The PDK used here is ASAP7 with modified .lib files: the timing, capacitance and power values were changed, while the .lef, .gds and wire RC files are unchanged. All results below are for the modified .lib, and differ from what the original PDK gives.

**src/rtl/jtag_selftest_seq.sv**
```systemverilog
`timescale 1ns/1ps
// Purpose: loopback self-test sequencer; walks 8 patterns onto DRV and compares against synchronized SNS.
// Latency: one run = (SETTLE_CYCLES+1) enter + 8*(SETTLE_CYCLES+1) patterns + 1 exit cycles, then a 1-cycle DONE.
// Backpressure: none; START is ignored while BUSY, ABORT cuts a run short through EXIT.
//
// Ports:
//   CLK, nRST            clock, async active-low reset
//   START, ABORT         level controls (START honoured in IDLE/DONE_ST, ABORT in ENTER..SAMPLE)
//   TEST_MODE            0 while the buffer is in loopback test, 1 for normal operation
//   DRV / SNS            driven pattern and its asynchronous loopback return, bit-aligned
//   BUSY, DONE, PASS, ABORTED, ERR_MASK, FAIL_IDX   registered status/results
module jtag_selftest_seq #(
    parameter int unsigned SETTLE_CYCLES = 4
) (
    input  logic       CLK,
    input  logic       nRST,
    input  logic       START,
    input  logic       ABORT,
    output logic       TEST_MODE,
    output logic [3:0] DRV,
    input  logic [3:0] SNS,
    output logic       BUSY,
    output logic       DONE,
    output logic       PASS,
    output logic       ABORTED,
    output logic [3:0] ERR_MASK,
    output logic [2:0] FAIL_IDX
);

    typedef enum logic [2:0] {
        IDLE    = 3'd0,
        ENTER   = 3'd1,
        DRIVE   = 3'd2,
        SETTLE  = 3'd3,
        SAMPLE  = 3'd4,
        EXIT    = 3'd5,
        DONE_ST = 3'd6
    } state_t;

    localparam logic [7:0] SETTLE_LOAD = 8'(SETTLE_CYCLES);
    localparam logic [7:0] SETTLE_LAST = 8'(SETTLE_CYCLES - 1);

    state_t     state;
    state_t     state_nxt;
    logic [2:0] idx;
    logic [7:0] cnt;
    logic [3:0] sns_meta;
    logic [3:0] sns_sync;

    logic [2:0] idx_nxt;
    logic [7:0] cnt_nxt;
    logic [3:0] err_nxt;
    logic [2:0] fidx_nxt;
    logic       pass_nxt;
    logic       aborted_nxt;
    logic       test_mode_nxt;
    logic       busy_nxt;
    logic       done_nxt;
    logic [3:0] drv_nxt;
    logic [3:0] mism;
    logic       in_run_nxt;

    // Walking one, then walking zero.
    function automatic logic [3:0] pattern_at(input logic [2:0] i);
        logic [3:0] p;
        case (i)
            3'd0:    p = 4'b0001;
            3'd1:    p = 4'b0010;
            3'd2:    p = 4'b0100;
            3'd3:    p = 4'b1000;
            3'd4:    p = 4'b1110;
            3'd5:    p = 4'b1101;
            3'd6:    p = 4'b1011;
            default: p = 4'b0111;
        endcase
        return p;
    endfunction

    // SNS comes back through external pads with no timing relationship to CLK.
    always_ff @(posedge CLK or negedge nRST) begin
        if (!nRST) begin
            sns_meta <= 4'b0000;
            sns_sync <= 4'b0000;
        end else begin
            sns_meta <= SNS;
            sns_sync <= sns_meta;
        end
    end

    // State register.
    always_ff @(posedge CLK or negedge nRST) begin
        if (!nRST) begin
            state <= IDLE;
        end else begin
            state <= state_nxt;
        end
    end

    // Next-state logic.
    always_comb begin
        state_nxt = state;
        case (state)
            IDLE:    if (START) state_nxt = ENTER;
            // ENTER runs the counter from SETTLE_CYCLES down to 0: one cycle to
            // flip TEST_MODE plus SETTLE_CYCLES cycles of hold.
            ENTER:   if (ABORT) state_nxt = EXIT;
                     else if (cnt == 8'd0) state_nxt = DRIVE;
            DRIVE:   state_nxt = ABORT ? EXIT : SETTLE;
            // Leave when the decrement lands on zero so DRIVE+SETTLE+SAMPLE
            // spans exactly SETTLE_CYCLES+1 cycles.
            SETTLE:  if (ABORT) state_nxt = EXIT;
                     else if (cnt <= 8'd1) state_nxt = SAMPLE;
            SAMPLE:  if (ABORT || idx == 3'd7) state_nxt = EXIT;
                     else state_nxt = DRIVE;
            EXIT:    state_nxt = DONE_ST;
            DONE_ST: if (START) state_nxt = ENTER;
            default: state_nxt = IDLE;
        endcase
    end

    // Output / datapath next values; everything is registered below so each
    // output reflects the state it belongs to with no combinational path out.
    always_comb begin
        idx_nxt     = idx;
        cnt_nxt     = cnt;
        err_nxt     = ERR_MASK;
        fidx_nxt    = FAIL_IDX;
        pass_nxt    = PASS;
        aborted_nxt = ABORTED;
        mism        = sns_sync ^ DRV;

        case (state)
            IDLE, DONE_ST: begin
                if (START) begin
                    cnt_nxt     = SETTLE_LOAD;
                    idx_nxt     = 3'd0;
                    err_nxt     = 4'b0000;
                    fidx_nxt    = 3'd0;
                    pass_nxt    = 1'b0;
                    aborted_nxt = 1'b0;
                end
            end
            ENTER: begin
                if (cnt != 8'd0) cnt_nxt = cnt - 8'd1;
            end
            DRIVE: begin
                cnt_nxt = SETTLE_LAST;
            end
            SETTLE: begin
                if (cnt != 8'd0) cnt_nxt = cnt - 8'd1;
            end
            SAMPLE: begin
                // ERR_MASK only ever gains bits from mismatches, so an empty
                // mask means no earlier pattern in this run has failed.
                err_nxt = ERR_MASK | mism;
                if (mism != 4'b0000 && ERR_MASK == 4'b0000) fidx_nxt = idx;
                if (!ABORT && idx != 3'd7) idx_nxt = idx + 3'd1;
            end
            EXIT: begin
                pass_nxt = (ERR_MASK == 4'b0000) && !ABORTED;
            end
            default: ;
        endcase

        if (ABORT && (state == ENTER || state == DRIVE ||
                      state == SETTLE || state == SAMPLE)) begin
            aborted_nxt = 1'b1;
        end

        in_run_nxt    = (state_nxt == ENTER)  || (state_nxt == DRIVE) ||
                        (state_nxt == SETTLE) || (state_nxt == SAMPLE) ||
                        (state_nxt == EXIT);
        test_mode_nxt = !in_run_nxt;
        busy_nxt      = in_run_nxt;
        done_nxt      = (state == EXIT);
        if (state_nxt == DRIVE || state_nxt == SETTLE || state_nxt == SAMPLE) begin
            drv_nxt = pattern_at(idx_nxt);
        end else begin
            drv_nxt = 4'b0000;
        end
    end

    // Output and datapath registers.
    always_ff @(posedge CLK or negedge nRST) begin
        if (!nRST) begin
            TEST_MODE <= 1'b1;
            DRV       <= 4'b0000;
            BUSY      <= 1'b0;
            DONE      <= 1'b0;
            PASS      <= 1'b0;
            ABORTED   <= 1'b0;
            ERR_MASK  <= 4'b0000;
            FAIL_IDX  <= 3'd0;
            idx       <= 3'd0;
            cnt       <= 8'd0;
        end else begin
            TEST_MODE <= test_mode_nxt;
            DRV       <= drv_nxt;
            BUSY      <= busy_nxt;
            DONE      <= done_nxt;
            PASS      <= pass_nxt;
            ABORTED   <= aborted_nxt;
            ERR_MASK  <= err_nxt;
            FAIL_IDX  <= fidx_nxt;
            idx       <= idx_nxt;
            cnt       <= cnt_nxt;
        end
    end

endmodule
```
**config.mk**
```make
export PLATFORM = asap7
export DESIGN_NAME = jtag_selftest_seq
export DESIGN_NICKNAME = d
export VERILOG_FILES = /design/src/rtl/jtag_selftest_seq.sv
export SDC_FILE = /design/constraint.sdc
export NUM_CORES = 1
export LEC_CHECK = 0
export ABC_AREA = 1
export BUFFER_PORTS_ARGS = -buffer_cell BUFx2_ASAP7_75t_R
export CORE_UTILIZATION = 60
export CORNER = TC
export CTS_CLUSTER_SIZE = 12
export DETAILED_ROUTE_END_ITERATION = 7
export GPL_ROUTABILITY_DRIVEN = 0
export GPL_TIMING_DRIVEN = 1
export HOLD_SLACK_MARGIN = 12.0
export PLACE_DENSITY = 0.82
export SETUP_SLACK_MARGIN = 5.0
export SKIP_LAST_GASP = 1
export SLEW_MARGIN = 25
export SYNTH_ARGS = -nofsm -noshare
export SYNTH_HDL_FRONTEND = slang
export SYNTH_SLANG_ARGS = --single-unit
export TC_NLDM_LIB_FILES = /design/modified/asap7sc7p5t_AO_RVT_TT_nldm_211120.lib /design/modified/asap7sc7p5t_INVBUF_RVT_TT_nldm_220122.lib /design/modified/asap7sc7p5t_OA_RVT_TT_nldm_211120.lib /design/modified/asap7sc7p5t_SIMPLE_RVT_TT_nldm_211120.lib /design/modified/asap7sc7p5t_SEQ_RVT_TT_nldm_220123.lib
```
**constraint.sdc**
```tcl
# times in ps, capacitances in fF
create_clock -name CLK -period 380 [get_ports CLK]
set_input_delay 38 -clock CLK [delete_from_list [all_inputs] [get_ports CLK]]
set_output_delay 38 -clock CLK [all_outputs]
set_load 1 [all_outputs]
```
**asap7_excerpts/config.mk**
```make
# Excerpt of asap7/config.mk
# A value set with ?= is a default, which the design's own settings replace.
export DONT_USE_CELLS          = *x1p*_ASAP7* *xp*_ASAP7*
export DONT_USE_CELLS          += SDF* ICG*
export IO_PLACER_H             ?= M4
export IO_PLACER_V             ?= M5
export MIN_ROUTING_LAYER       ?= M2
export MIN_CLK_ROUTING_LAYER   ?= M4
export MAX_ROUTING_LAYER       ?= M7
```
**asap7_excerpts/tech.lef**
```lef
# Excerpt of asap7/lef/asap7_tech_1x_201209.lef
LAYER M1
  TYPE ROUTING ;
  DIRECTION VERTICAL ;
  PITCH 0.036 ;
  WIDTH 0.018 ;
END M1
LAYER M2
  TYPE ROUTING ;
  DIRECTION HORIZONTAL ;
  WIDTH 0.018 ;
  PITCH 0.045 0.036 ;
END M2
LAYER M3
  TYPE ROUTING ;
  DIRECTION VERTICAL ;
  PITCH 0.036 ;
  WIDTH 0.018 ;
END M3
LAYER M4
  TYPE ROUTING ;
  DIRECTION HORIZONTAL ;
  PITCH 0.048 ;
  WIDTH 0.024 ;
END M4
LAYER M5
  TYPE ROUTING ;
  DIRECTION VERTICAL ;
  PITCH 0.048 ;
  WIDTH 0.024 ;
END M5
LAYER M6
  TYPE ROUTING ;
  DIRECTION HORIZONTAL ;
  PITCH 0.064 ;
  WIDTH 0.032 ;
END M6
LAYER M7
  TYPE ROUTING ;
  DIRECTION VERTICAL ;
  PITCH 0.064 ;
  WIDTH 0.032 ;
  TYPE ROUTING ;
  DIRECTION VERTICAL ;
END M7
# Excerpt of asap7/lef/asap7sc7p5t_28_R_1x_220121a.lef
SITE asap7sc7p5t
  CLASS CORE ;
  SIZE 0.054 BY 0.270 ;
END asap7sc7p5t
```
**asap7_excerpts/setRC.tcl**
```tcl
# Excerpt of asap7/setRC.tcl
# kohm/um and fF/um, for estimates until the routed wires are extracted.
set_layer_rc -layer M2 -resistance 4.62311E-02 -capacitance 1.84542E-01
set_layer_rc -layer M3 -resistance 3.63251E-02 -capacitance 1.53955E-01
set_layer_rc -layer M4 -resistance 2.03083E-02 -capacitance 1.89434E-01
set_layer_rc -layer M5 -resistance 1.93005E-02 -capacitance 1.71593E-01
set_layer_rc -layer M6 -resistance 1.18619E-02 -capacitance 1.76146E-01
set_layer_rc -layer M7 -resistance 1.25311E-02 -capacitance 1.47030E-01
set_wire_rc -signal -resistance 3.23151E-02 -capacitance 1.73323E-01
set_wire_rc -clock -resistance 5.13971E-02 -capacitance 1.44549E-01
```
**asap7_excerpts/modified/cells.lib**
```liberty
/* Modified .lib (not the original ASAP7 values) */
/* Excerpt of the modified library that the flow read. Cells: for some kinds of gate, the type with
   the most total area after synthesis. Some cells of the worst setup path after synthesis are
   included. Some of that path's arcs have their delay table, with only the index points near the
   path's slews and loads. The other tables are samples, cut to their first index points. All files
   have the units and conditions of the first. Other cells, attributes and tables are omitted. */
/* /design/modified/asap7sc7p5t_AO_RVT_TT_nldm_211120.lib (modified) */
library (asap7sc7p5t_AO_RVT_TT_nldm_211120) {
  delay_model : table_lookup;
  capacitive_load_unit (1,ff);
  leakage_power_unit : "1pW";
  time_unit : "1ps";
  voltage_unit : "1V";
  input_threshold_pct_fall : 50;
  input_threshold_pct_rise : 50;
  nom_voltage : 0.7;
  output_threshold_pct_fall : 50;
  output_threshold_pct_rise : 50;
  slew_lower_threshold_pct_fall : 10;
  slew_lower_threshold_pct_rise : 10;
  slew_upper_threshold_pct_fall : 90;
  slew_upper_threshold_pct_rise : 90;
  lu_table_template (delay_template_7x7_x1) {
    variable_1 : input_net_transition;
    variable_2 : total_output_net_capacitance;
  }
  cell (AO32x1_ASAP7_75t_R) {
    area : 0.11664;
    leakage_power () {
      value : 54.7161;
    }
    pin (Y) {
      direction : output;
      function : "(A1 * A2 * A3) + (B1 * B2)";
      timing () {
        related_pin : "A1";
        timing_sense : positive_unate;
        timing_type : combinational;
        cell_rise (delay_template_7x7_x1) {
          index_1 ("5, 10");
          index_2 ("0.72, 1.44");
          values ( \
            "40.004, 46.6388", \
            "42.3419, 49.0737" \
          );
        }
      }
    }
    pin (A1) {
      direction : input;
      capacitance : 0.467231;
    }
    pin (A2) {
      direction : input;
      capacitance : 0.387691;
    }
    pin (A3) {
      direction : input;
      capacitance : 0.432754;
    }
    pin (B1) {
      direction : input;
      capacitance : 0.412037;
    }
    pin (B2) {
      direction : input;
      capacitance : 0.373054;
    }
  }
}
/* /design/modified/asap7sc7p5t_INVBUF_RVT_TT_nldm_220122.lib (modified) */
library (asap7sc7p5t_INVBUF_RVT_TT_nldm_211120) {
  lu_table_template (delay_template_7x7_x1) {
    variable_1 : input_net_transition;
    variable_2 : total_output_net_capacitance;
  }
  power_lut_template (power_template_7x7_x1) {
    variable_1 : input_transition_time;
    variable_2 : total_output_net_capacitance;
  }
  cell (BUFx12f_ASAP7_75t_R) {
    area : 0.26244;
    leakage_power () {
      value : 302.862;
    }
    pin (Y) {
      direction : output;
      function : "A";
      timing () {
        related_pin : "A";
        timing_sense : positive_unate;
        timing_type : combinational;
        cell_fall (delay_template_7x7_x1) {
          index_1 ("10, 20, 40, 80");
          index_2 ("5.76, 11.52");
          values ( \
            "28.4506, 32.1666", \
            "33.9473, 37.6497", \
            "43.3144, 47.1391", \
            "56.1402, 60.2772" \
          );
        }
      }
    }
    pin (A) {
      direction : input;
      capacitance : 1.92116;
    }
  }
  cell (INVx1_ASAP7_75t_R) {
    area : 0.04374;
    leakage_power () {
      value : 35.2996;
    }
    pin (Y) {
      direction : output;
      function : "!A";
      internal_power () {
        related_pin : "A";
        rise_power (power_template_7x7_x1) {
          index_1 ("5, 10, 20");
          index_2 ("0.72, 1.44, 2.88");
          values ( \
            "0.0790244, 0.0810921, 0.0824889", \
            "0.075554, 0.0775047, 0.0781021", \
            "0.0743372, 0.0755703, 0.0780215" \
          );
        }
      }
    }
    pin (A) {
      direction : input;
      capacitance : 0.483544;
    }
  }
  cell (INVx3_ASAP7_75t_R) {
    area : 0.0729;
    pin (Y) {
      direction : output;
      function : "!A";
      timing () {
        related_pin : "A";
        timing_sense : negative_unate;
        timing_type : combinational;
        cell_rise (delay_template_7x7_x1) {
          index_1 ("10, 20, 40");
          index_2 ("1.44, 2.88");
          values ( \
            "7.85499, 10.1573", \
            "10.4287, 13.4961", \
            "13.8791, 18.2783" \
          );
        }
      }
    }
    pin (A) {
      direction : input;
      capacitance : 1.37815;
    }
  }
  cell (INVx5_ASAP7_75t_R) {
    area : 0.10206;
    pin (Y) {
      direction : output;
      function : "!A";
      timing () {
        related_pin : "A";
        timing_sense : negative_unate;
        timing_type : combinational;
        cell_fall (delay_template_7x7_x1) {
          index_1 ("10, 20, 40, 80");
          index_2 ("2.88, 5.76");
          values ( \
            "7.40173, 9.6808", \
            "9.629, 12.7381", \
            "12.5481, 16.8998", \
            "16.2089, 22.1903" \
          );
        }
      }
    }
    pin (A) {
      direction : input;
      capacitance : 2.26784;
    }
  }
}
/* /design/modified/asap7sc7p5t_OA_RVT_TT_nldm_211120.lib (modified) */
library (asap7sc7p5t_OA_RVT_TT_nldm_211120) {
  lu_table_template (delay_template_7x7_x1) {
    variable_1 : input_net_transition;
    variable_2 : total_output_net_capacitance;
  }
  cell (OAI21x1_ASAP7_75t_R) {
    area : 0.11664;
    leakage_power () {
      value : 61.6374;
    }
    pin (Y) {
      direction : output;
      function : "(!A1 * !A2) + (!B)";
      timing () {
        related_pin : "A1";
        timing_sense : negative_unate;
        timing_type : combinational;
        cell_rise (delay_template_7x7_x1) {
          index_1 ("5, 10, 20");
          index_2 ("0.72, 1.44");
          values ( \
            "17.8737, 22.8038", \
            "20.4981, 25.4777", \
            "25.9417, 31.1798" \
          );
        }
      }
    }
    pin (A1) {
      direction : input;
      capacitance : 0.94554;
    }
    pin (A2) {
      direction : input;
      capacitance : 0.809622;
    }
    pin (B) {
      direction : input;
      capacitance : 1.06309;
    }
  }
}
/* /design/modified/asap7sc7p5t_SIMPLE_RVT_TT_nldm_211120.lib (modified) */
library (asap7sc7p5t_SIMPLE_RVT_TT_nldm_211120) {
  lu_table_template (delay_template_7x7_x1) {
    variable_1 : input_net_transition;
    variable_2 : total_output_net_capacitance;
  }
  power_lut_template (power_template_7x7_x1) {
    variable_1 : input_transition_time;
    variable_2 : total_output_net_capacitance;
  }
  cell (NAND2x1_ASAP7_75t_R) {
    area : 0.08748;
    leakage_power () {
      value : 31.9324;
    }
    pin (Y) {
      direction : output;
      function : "(!A) + (!B)";
      timing () {
        related_pin : "B";
        timing_sense : negative_unate;
        timing_type : combinational;
        cell_rise (delay_template_7x7_x1) {
          index_1 ("10, 20, 40");
          index_2 ("0.72, 1.44");
          values ( \
            "9.55228, 12.3785", \
            "12.5099, 15.7731", \
            "16.7093, 21.1616" \
          );
        }
        cell_fall (delay_template_7x7_x1) {
          index_1 ("10, 20, 40");
          index_2 ("0.72, 1.44");
          values ( \
            "7.65511, 9.65803", \
            "9.60285, 12.3223", \
            "12.1295, 15.8852" \
          );
        }
      }
      internal_power () {
        related_pin : "B";
        rise_power (power_template_7x7_x1) {
          index_1 ("5, 10, 20");
          index_2 ("0.72, 1.44, 2.88");
          values ( \
            "0.100825, 0.104836, 0.108085", \
            "0.0968588, 0.100001, 0.103636", \
            "0.0929349, 0.0953259, 0.0989477" \
          );
        }
      }
    }
    pin (A) {
      direction : input;
      capacitance : 0.891165;
    }
    pin (B) {
      direction : input;
      capacitance : 0.891298;
    }
  }
  cell (NAND2x2_ASAP7_75t_R) {
    area : 0.1458;
    pin (Y) {
      direction : output;
      function : "(!A) + (!B)";
      timing () {
        related_pin : "B";
        timing_sense : negative_unate;
        timing_type : combinational;
        cell_fall (delay_template_7x7_x1) {
          index_1 ("20, 40");
          index_2 ("1.44, 2.88, 5.76");
          values ( \
            "9.7447, 12.4781, 16.8083", \
            "12.2593, 16.0423, 21.9377" \
          );
        }
      }
    }
    pin (A) {
      direction : input;
      capacitance : 1.72985;
    }
    pin (B) {
      direction : input;
      capacitance : 1.83557;
    }
  }
  cell (NOR2x2_ASAP7_75t_R) {
    area : 0.1458;
    leakage_power () {
      value : 62.3679;
    }
    pin (Y) {
      direction : output;
      function : "(!A * !B)";
      timing () {
        related_pin : "A";
        timing_sense : negative_unate;
        timing_type : combinational;
        cell_rise (delay_template_7x7_x1) {
          index_1 ("5, 10, 20");
          index_2 ("1.44, 2.88");
          values ( \
            "15.4566, 20.1971", \
            "17.9283, 22.6996", \
            "21.8273, 27.1564" \
          );
        }
      }
    }
    pin (A) {
      direction : input;
      capacitance : 1.91148;
    }
    pin (B) {
      direction : input;
      capacitance : 2.03032;
    }
  }
  cell (OR3x1_ASAP7_75t_R) {
    area : 0.08748;
    leakage_power () {
      value : 71.1263;
    }
    pin (Y) {
      direction : output;
      function : "(A) + (B) + (C)";
      timing () {
        related_pin : "A";
        timing_sense : positive_unate;
        timing_type : combinational;
        cell_rise (delay_template_7x7_x1) {
          index_1 ("5, 10");
          index_2 ("0.72, 1.44");
          values ( \
            "13.9699, 17.1832", \
            "15.7294, 18.9366" \
          );
        }
      }
    }
    pin (A) {
      direction : input;
      capacitance : 0.656575;
    }
    pin (B) {
      direction : input;
      capacitance : 0.613899;
    }
    pin (C) {
      direction : input;
      capacitance : 0.614216;
    }
  }
  cell (TIEHIx1_ASAP7_75t_R) {
    area : 0.04374;
    leakage_power () {
      value : 0.63132;
    }
    pin (H) {
      direction : output;
      function : "1";
    }
  }
  cell (XOR2x2_ASAP7_75t_R) {
    area : 0.16038;
    leakage_power () {
      value : 184.257;
    }
    pin (Y) {
      direction : output;
      function : "(A * !B) + (!A * B)";
      timing () {
        related_pin : "A";
        timing_sense : positive_unate;
        timing_type : combinational;
        when : "!B";
        cell_rise (delay_template_7x7_x1) {
          index_1 ("5, 10");
          index_2 ("1.44, 2.88, 5.76");
          values ( \
            "25.533, 29.8633, 37.2847", \
            "26.8701, 31.1975, 38.6188" \
          );
        }
      }
    }
    pin (A) {
      direction : input;
      capacitance : 1.05896;
    }
    pin (B) {
      direction : input;
      capacitance : 1.11784;
    }
  }
}
/* /design/modified/asap7sc7p5t_SEQ_RVT_TT_nldm_220123.lib (modified) */
library (asap7sc7p5t_SEQ_RVT_TT_nldm_220123) {
  lu_table_template (delay_template_7x7) {
    variable_1 : input_net_transition;
    variable_2 : total_output_net_capacitance;
  }
  power_lut_template (passive_power_template_7x1) {
    variable_1 : input_transition_time;
  }
  cell (DFFASRHQNx1_ASAP7_75t_R) {
    area : 0.37908;
    leakage_power () {
      value : 213.531;
    }
    pin (QN) {
      direction : output;
      function : "IQN";
      timing () {
        related_pin : "CLK";
        timing_sense : non_unate;
        timing_type : rising_edge;
        cell_fall (delay_template_7x7) {
          index_1 ("5, 10, 20");
          index_2 ("0.72, 1.44, 2.88, 5.76");
          values ( \
            "66.9649, 74.4102, 86.0366, 103.226", \
            "69.1556, 76.6181, 88.2501, 105.439", \
            "73.4531, 80.9176, 92.5519, 109.744" \
          );
        }
      }
    }
    pin (CLK) {
      direction : input;
      capacitance : 0.486044;
      internal_power () {
        when : "(!D * !RESETN * !SETN * !QN)";
        rise_power (passive_power_template_7x1) {
          index_1 ("5, 10, 20");
          values ( \
            "0.202931, 0.200722, 0.197013" \
          );
        }
      }
    }
    pin (D) {
      direction : input;
      capacitance : 0.589763;
    }
    pin (RESETN) {
      direction : input;
      capacitance : 0.776779;
    }
    pin (SETN) {
      direction : input;
      capacitance : 1.13342;
    }
    ff (IQN,IQNN) {
      clear : "!SETN";
      clocked_on : "CLK";
      next_state : "!D";
      preset : "!RESETN";
    }
  }
}
```
The following results are with the modified .lib, not the original.
=== Word level (Yosys, flattened, before mapping) ===
Index checks and enable logic that the tools add are counted.

* Flip-flop bits (word level): 38
* Input port bits: 8
* Output and inout bits: 16
* Word-level logic and storage cells: 100

* $add $sub $neg: 2
* Order comparisons: 1
* Equality and inequality tests: 22
* Muxes and demuxes: 25
* Bitwise operators: 2
* Reductions and logical operators: 35

{| class="wikitable"
|+ Operators with widths
! cell !! number
|-
| $mux W3 || 11
|-
| $pmux W4 S7 || 1
|-
| $eq A3 B3 Y1 const B || 9
|-
| $pmux W8 S3 || 1
|-
| $eq A3 B2 Y1 const B || 6
|-
| $pmux W3 S6 || 1
|-
| $mux W8 || 2
|-
| $pmux W3 S2 || 2
|-
| $logic_or A1 B1 Y1 || 10
|-
| $eq A3 B1 Y1 const B || 3
|-
| $le A8 B1 Y1 const B || 1
|-
| $logic_not A8 Y1 || 1
|-
| $mux W4 || 2
|-
| $pmux W4 S2 || 1
|-
| $reduce_bool A2 Y1 || 4
|-
| $reduce_bool A8 Y1 || 1
|-
| $sub A8 B1 Y8 const B || 1
|-
| $logic_not A3 Y1 || 2
|-
| $reduce_and A2 Y1 || 3
|-
| $reduce_and A3 Y1 || 2
|-
| $logic_and A1 B1 Y1 || 4
|-
| $logic_not A4 Y1 || 1
|-
| $ne A2 B1 Y1 const B || 2
|-
| $or A4 B4 Y4 || 1
|-
| 10 further kinds || 15
|}

=== Longest topological paths before layout ===
* Depth in word-level cells: 10
* Mapped depth: 15
* Mapped depth without buffers: 14

=== Worst setup path after synthesis ===
OpenSTA, ideal clock, no wires.

* Path kind: reg2reg
* Start point: reg state[0]
* End point: reg DRV[0]
* Library setup time: 23.9 ps
* Data arrival time: 312.1 ps
* Required time: 356.1 ps
* Slack: 44.0 ps
* Cell stages (with the launch flop): 14
* Path buffers: 2
* Clock period less this slack: 336.0 ps
* Path through: DFFASRHQNx1 -> BUFx12f -> NAND2x2 -> NAND2x2 -> NAND3x2 -> BUFx12f -> NAND2x2 -> NAND2x2 -> INVx5 -> NAND3x1 -> NAND2x1 -> NAND2x1 -> NAND3x1 -> INVx3

* Elaborated cells on any way between the ends: 29
* Those cells by class: eq/ne (15); mux (9); reduce/logical (5)

{| class="wikitable"
|+ RTL lines
! what !! RTL line !! source
|-
| start, declared || 43 || <nowiki>state_t state;</nowiki>
|-
| start signal, assigned || 95 || <nowiki>state <= state_nxt;</nowiki>
|-
| $eq A3 B3 Y1 or $logic_not A3 Y1 (tied branches) || 132 || <nowiki>case (state)</nowiki>
|-
| $reduce_or A2 Y1 (no source line) || -- ||
|-
| $pmux W3 S2 * || 132 ||
|-
| named net idx_nxt[1] || 50 || <nowiki>logic [2:0] idx_nxt;</nowiki>
|-
| $eq A3 B3 Y1 (tied with other cells) || 66 || <nowiki>case (i)</nowiki>
|-
| $pmux W4 S7 * || 66 ||
|-
| $mux W4 * || 176 || <nowiki>if (state_nxt == DRIVE || state_nxt == SETTLE || state_nxt == SAMPLE) begin</nowiki>
|-
| named net drv_nxt[0] || 59 || <nowiki>logic [3:0] drv_nxt;</nowiki>
|-
| end signal, assigned || 198 || <nowiki>DRV <= drv_nxt;</nowiki>
|-
| end, declared || 20 || <nowiki>output logic [3:0] DRV,</nowiki>
|}

Mark *: on every way through the listed nets, which the timed path passes. The rest lies on a longest branch.
A chain may end at the register's enable or synchronous reset.

=== Final worst setup path ===
* Start point: reg state[2]
* End point: reg DRV[0]

* Cells in the longest elaborated chain, start to end: 7
* Elaborated cells on any way between the ends: 29
* Those cells by class: eq/ne (15); mux (9); reduce/logical (5)

{| class="wikitable"
|+ RTL lines
! what !! RTL line !! source
|-
| $eq A3 B3 Y1 (tied with other cells) || 102 || <nowiki>case (state)</nowiki>
|-
| $reduce_or A2 Y1 (no source line) (tied with other cells) || -- ||
|-
| $pmux W3 S6 * || 102 ||
|-
| named net state_nxt[2] || 44 || <nowiki>state_t state_nxt;</nowiki>
|-
| $eq A3 B2 Y1 || 176 ||
|-
| $logic_or A1 B1 Y1 || 176 ||
|-
| $logic_or A1 B1 Y1 * || 176 ||
|-
| $mux W4 * || 176 ||
|-
| named net drv_nxt[0] || 59 ||
|}

Marks and branches as above.

=== Cells and area after synthesis, for the excerpt's cell types ===
{| class="wikitable"
|+ Cells by type
! library cell !! number !! area (µm²)
|-
| DFFASRHQNx1 || 38 || 14.405
|-
| NAND2x1 || 63 || 5.511
|-
| INVx1 || 47 || 2.056
|-
| NAND2x2 || 14 || 2.041
|-
| XOR2x2 || 7 || 1.123
|-
| OAI21x1 || 8 || 0.933
|-
| BUFx12f || 2 || 0.525
|-
| INVx3 || 7 || 0.510
|-
| AO32x1 || 4 || 0.467
|-
| OR3x1 || 4 || 0.350
|-
| NOR2x2 || 1 || 0.146
|-
| INVx5 || 1 || 0.102
|-
| TIEHIx1 || 1 || 0.044
|-
| types not in the excerpt (14) || 58 || 7.173
|-
| all cells || 255 || 35.386
|}

=== Cell delays on the worst setup path before layout ===
OpenSTA, ideal clock, no wires.

* Path kind: reg2reg
* Clock arrival at the launching flip-flop: 0.0 ps

{| class="wikitable"
|+ Arcs
! library cell !! pins !! edge in and out !! input transition (ps) !! output load (fF) !! arc delay (ps) !! arrival at the output (ps)
|-
| DFFASRHQNx1 || CLK to QN || rise to fall || 0.0 || 1.92 || 76.1 || 76.1
|-
| BUFx12f || A to Y || fall to fall || 40.0 || 9.70 || 45.9 || 122.0
|-
| NAND2x2 || B to Y || fall to rise || 19.0 || 1.83 || 13.2 || 135.2
|-
| NAND2x2 || B to Y || rise to fall || 25.6 || 4.33 || 15.9 || 151.1
|-
| NAND3x2 || C to Y || fall to rise || 23.2 || 2.81 || 22.5 || 173.6
|-
| BUFx12f || A to Y || rise to rise || 25.8 || 9.64 || 36.7 || 210.3
|-
| NAND2x2 || B to Y || rise to fall || 20.2 || 1.66 || 10.2 || 220.5
|-
| NAND2x2 || A to Y || fall to rise || 11.5 || 7.09 || 22.6 || 243.1
|-
| INVx5 || A to Y || rise to fall || 35.8 || 4.09 || 13.6 || 256.8
|-
| NAND3x1 || A to Y || fall to rise || 14.8 || 0.89 || 12.9 || 269.7
|-
| NAND2x1 || B to Y || rise to fall || 21.2 || 0.89 || 10.4 || 280.1
|-
| NAND2x1 || B to Y || fall to rise || 11.8 || 1.13 || 11.8 || 291.8
|-
| NAND3x1 || B to Y || rise to fall || 16.3 || 1.38 || 12.3 || 304.1
|-
| INVx3 || A to Y || fall to rise || 16.8 || 0.59 || 7.9 || 312.1
|}

* Data arrival time: 312.1 ps
* Required time: 356.1 ps
* Slack: 44.0 ps

The following results are with the modified .lib, not the original.
==> metrics <==
post-route ant nets=0; Sw Ratio=56.7%; Via density=5.58; max-slew violation count=0; FP Rows=28; status=finished, final reports clean; share of layout cells above drive strength 1=32.1%; clock skew=7.35 ps; synthesis-stage register bit count=38; CP peak stage delay=111 ps; Max Freq=2740 MHz; critical path class=register to register; Cell variety after synth=27; M4 usage=2.88%; Gate Count Post-Synth=255; Core ar.=57.6 µm²; GR peak layer=M2; Initial Utilization=61.5%; fin crit period=365 ps; WP buf/inv=5; pre-CTS setup slack=19.6 ps; yosys warns=1; post-synthesis cell area=35.4 µm²; Worst Hold Class=input port to async pin; Seq pwr share=26.0%; P per Cell Area=12200 mW/mm²; nets@finish=352; clock latency on the worst-skew pair=83 ps; Max IR drop VDD=2.97 mV; H-tree depth=2; ant diodes=0; worst path required time=445 ps; maximum fanout along the worst path=7; Clock Power Share=9.7%; Worst Setup SP=state[2]; number of global-route vias before repair=2108; Leak=14.6 nW; CP dominant cell by count=NAND2x1; worst r2r src=state[2]; max_slew headroom=64.1%; Comb pwr share=64.3%; Seq/Total Area, Yosys=40.7%; post_cts resized=0; CP delay by family, top=simple AND/OR/NAND/NOR gates; critical path data arrival time=430 ps; Sw Pwr=0.000293 W; Total Die Area=93.7 µm²; area leader, netlist=DFFASRHQNx1; CTS tree=built; largest cells by area after synthesis=DFFASRHQNx1 (41%), NAND2x1 (16%), NAND3x1 (8.2%); R2R setup slack=15 ps; Main synth FF type=DFFASRHQNx1; Clock Sinks=38; fillcell total=316; grt M3 use=16.0%; post-detail-place hpwl=410 µm; Worst Tran Pin Value=115 ps; area grow syn2layout=19.6%; Max Buffers Root-to-Sink=2; crit path launch type=register; first-pass GRT wire length=893 µm; M2 Track Usage GR=16.4%; vias=2228; Finished Core Util=73.5%; Die X=9.68 µm; cell with the most instances after synthesis=NAND2x1; io pins=24; GRT overflow=0; All-Layer GR Usage=7.63%; largest net degree at the start of global routing=22; critical path capture point type=register; crit-path cells=INVx2 -> NAND2x1 -> INVx2 -> NAND2x1 -> NAND2x1 -> INVx3 -> NAND2x1 -> INVx1 -> NAND3x2 -> NAND3x1 -> NAND2x2 -> NAND3x1 -> INVx3; Final WS setup=15.1 ps; crit share post-route=96.0%; post-synth top area share=40.7%; Total Negative Setup Slacks=0 ps; clk slew on worst S/H paths=53 ps; Reg2Reg Depth=13; syn_area_per_cell=0.139 µm²; Crit path depth=13; post-synthesis async set-or-reset flop share=100%; Pre-antenna DRT Iters=3; Die Span Y=9.68 µm; clock root cell=BUFx2; final hold violation count=0; P_int=0.000223 W; PortBufs=23; starting DRC count in detailed routing=51; routed wire length per instance=1.31 µm; Total Routed Length=521 µm; residual DRC count=0; Max-cap violations=0; final setup fails=0; commonest cells in the netlist=NAND2x1 (63), INVx1 (47), DFFASRHQNx1 (38); RSZ-0062 raised after global routing=false; slowest cell on the critical path=DFFASRHQNx1; CTS Buf Count=5
timing repair:
item | CTS | global route
setup buffers | 0 | 5
hold buffers | 19 | 0
setup endpoints to repair | 0 | 6
hold endpoints to repair | 25 | 0
cell usage in the layout (no fill, tap or decap), drive strengths merged:
master     instances
OR2                3
OR4                2
DFFASRHQN         38
OA21               3
AO22               1
AO21               5
TIEHI             38
OR3                4
BUF               58
NAND2             77
AOI21              1
OAI21              8
INV               67
NAND3             22
AO32               4
OAI22              3
XOR2               7
NOR2               2
layer usage:
| layer | wire length, µm | vias up |
|---|---|---|
| M1 | - | 890 |
| M2 | 194 | 1222 |
| M3 | 267 | 106 |
| M4 | 48 | 10 |
| M5 | 10 | 0 |
| M6 | 0 | 0 |
| M7 | 0 | - |
cells by family after synthesis:
logic type             synth area share [%]
flip-flops                             40.7
AO/OA/AOI/OAI                          7.99
XOR/XNOR                               3.17
buffers and inverters                  12.2
AND/OR/NAND/NOR                        35.8
other                                 0.124
per-stage QoR:
stage               cells  hold slack (ps)  power [W]  instance area, µm²
CTS                   394             18.1   0.000507                41.8
detailed placement    369             50.0   0.000456                39.9
global placement      369             49.9   0.000452                39.9
floorplan             292             3.87   0.000420                37.0
global route          399             16.8   0.000543                42.3
finish                399             19.9   0.000516                42.3
flip-flops by register name, indices dropped and copies added, names as in the netlist:
| register | cells |
|---|---|
| cnt | 8 |
| DRV | 4 |
| ERR_MASK | 4 |
| sns_meta | 4 |
| sns_sync | 4 |
| FAIL_IDX | 3 |
| idx | 3 |
| state | 3 |
| ABORTED | 1 |
| BUSY | 1 |
| DONE | 1 |
| PASS | 1 |
| TEST_MODE | 1 |
final timing paths:
path / endpoint
max in group asynchronous: cnt[0]
min: TEST_MODE
max reg2reg: DRV[0]
max: DRV[0]
min in group CLK: ABORTED
min reg2reg: sns_sync[1]
power groups by stage:
stage	Combinational, W	Clock [W]	Sequential, W
final	0.000332	0.0000498	0.000134
after global routing	0.000353	0.0000534	0.000137
after CTS	0.000317	0.0000505	0.000140
after detailed placement	0.000313	0	0.000143
after global placement	0.000310	0	0.000142
after floorplan	0.000283	0	0.000137
area by class of cell:
class	instances	area [µm²]	share of cell area (%)
multi-input combinational	142	16.6	39.2
sequential	38	14.4	34.0
timing repair buffer	52	4.11	9.71
inverter	67	3.40	8.03
tie	38	1.66	3.93
tap	56	1.63	3.86
clock buffer	6	0.510	1.21
tightest hold or removal path, stage by stage:
cell and delay, ps:
BUFx2 20, BUFx2 26, BUFx2 26, BUFx2 36
(Power assumes the default switching activity.)
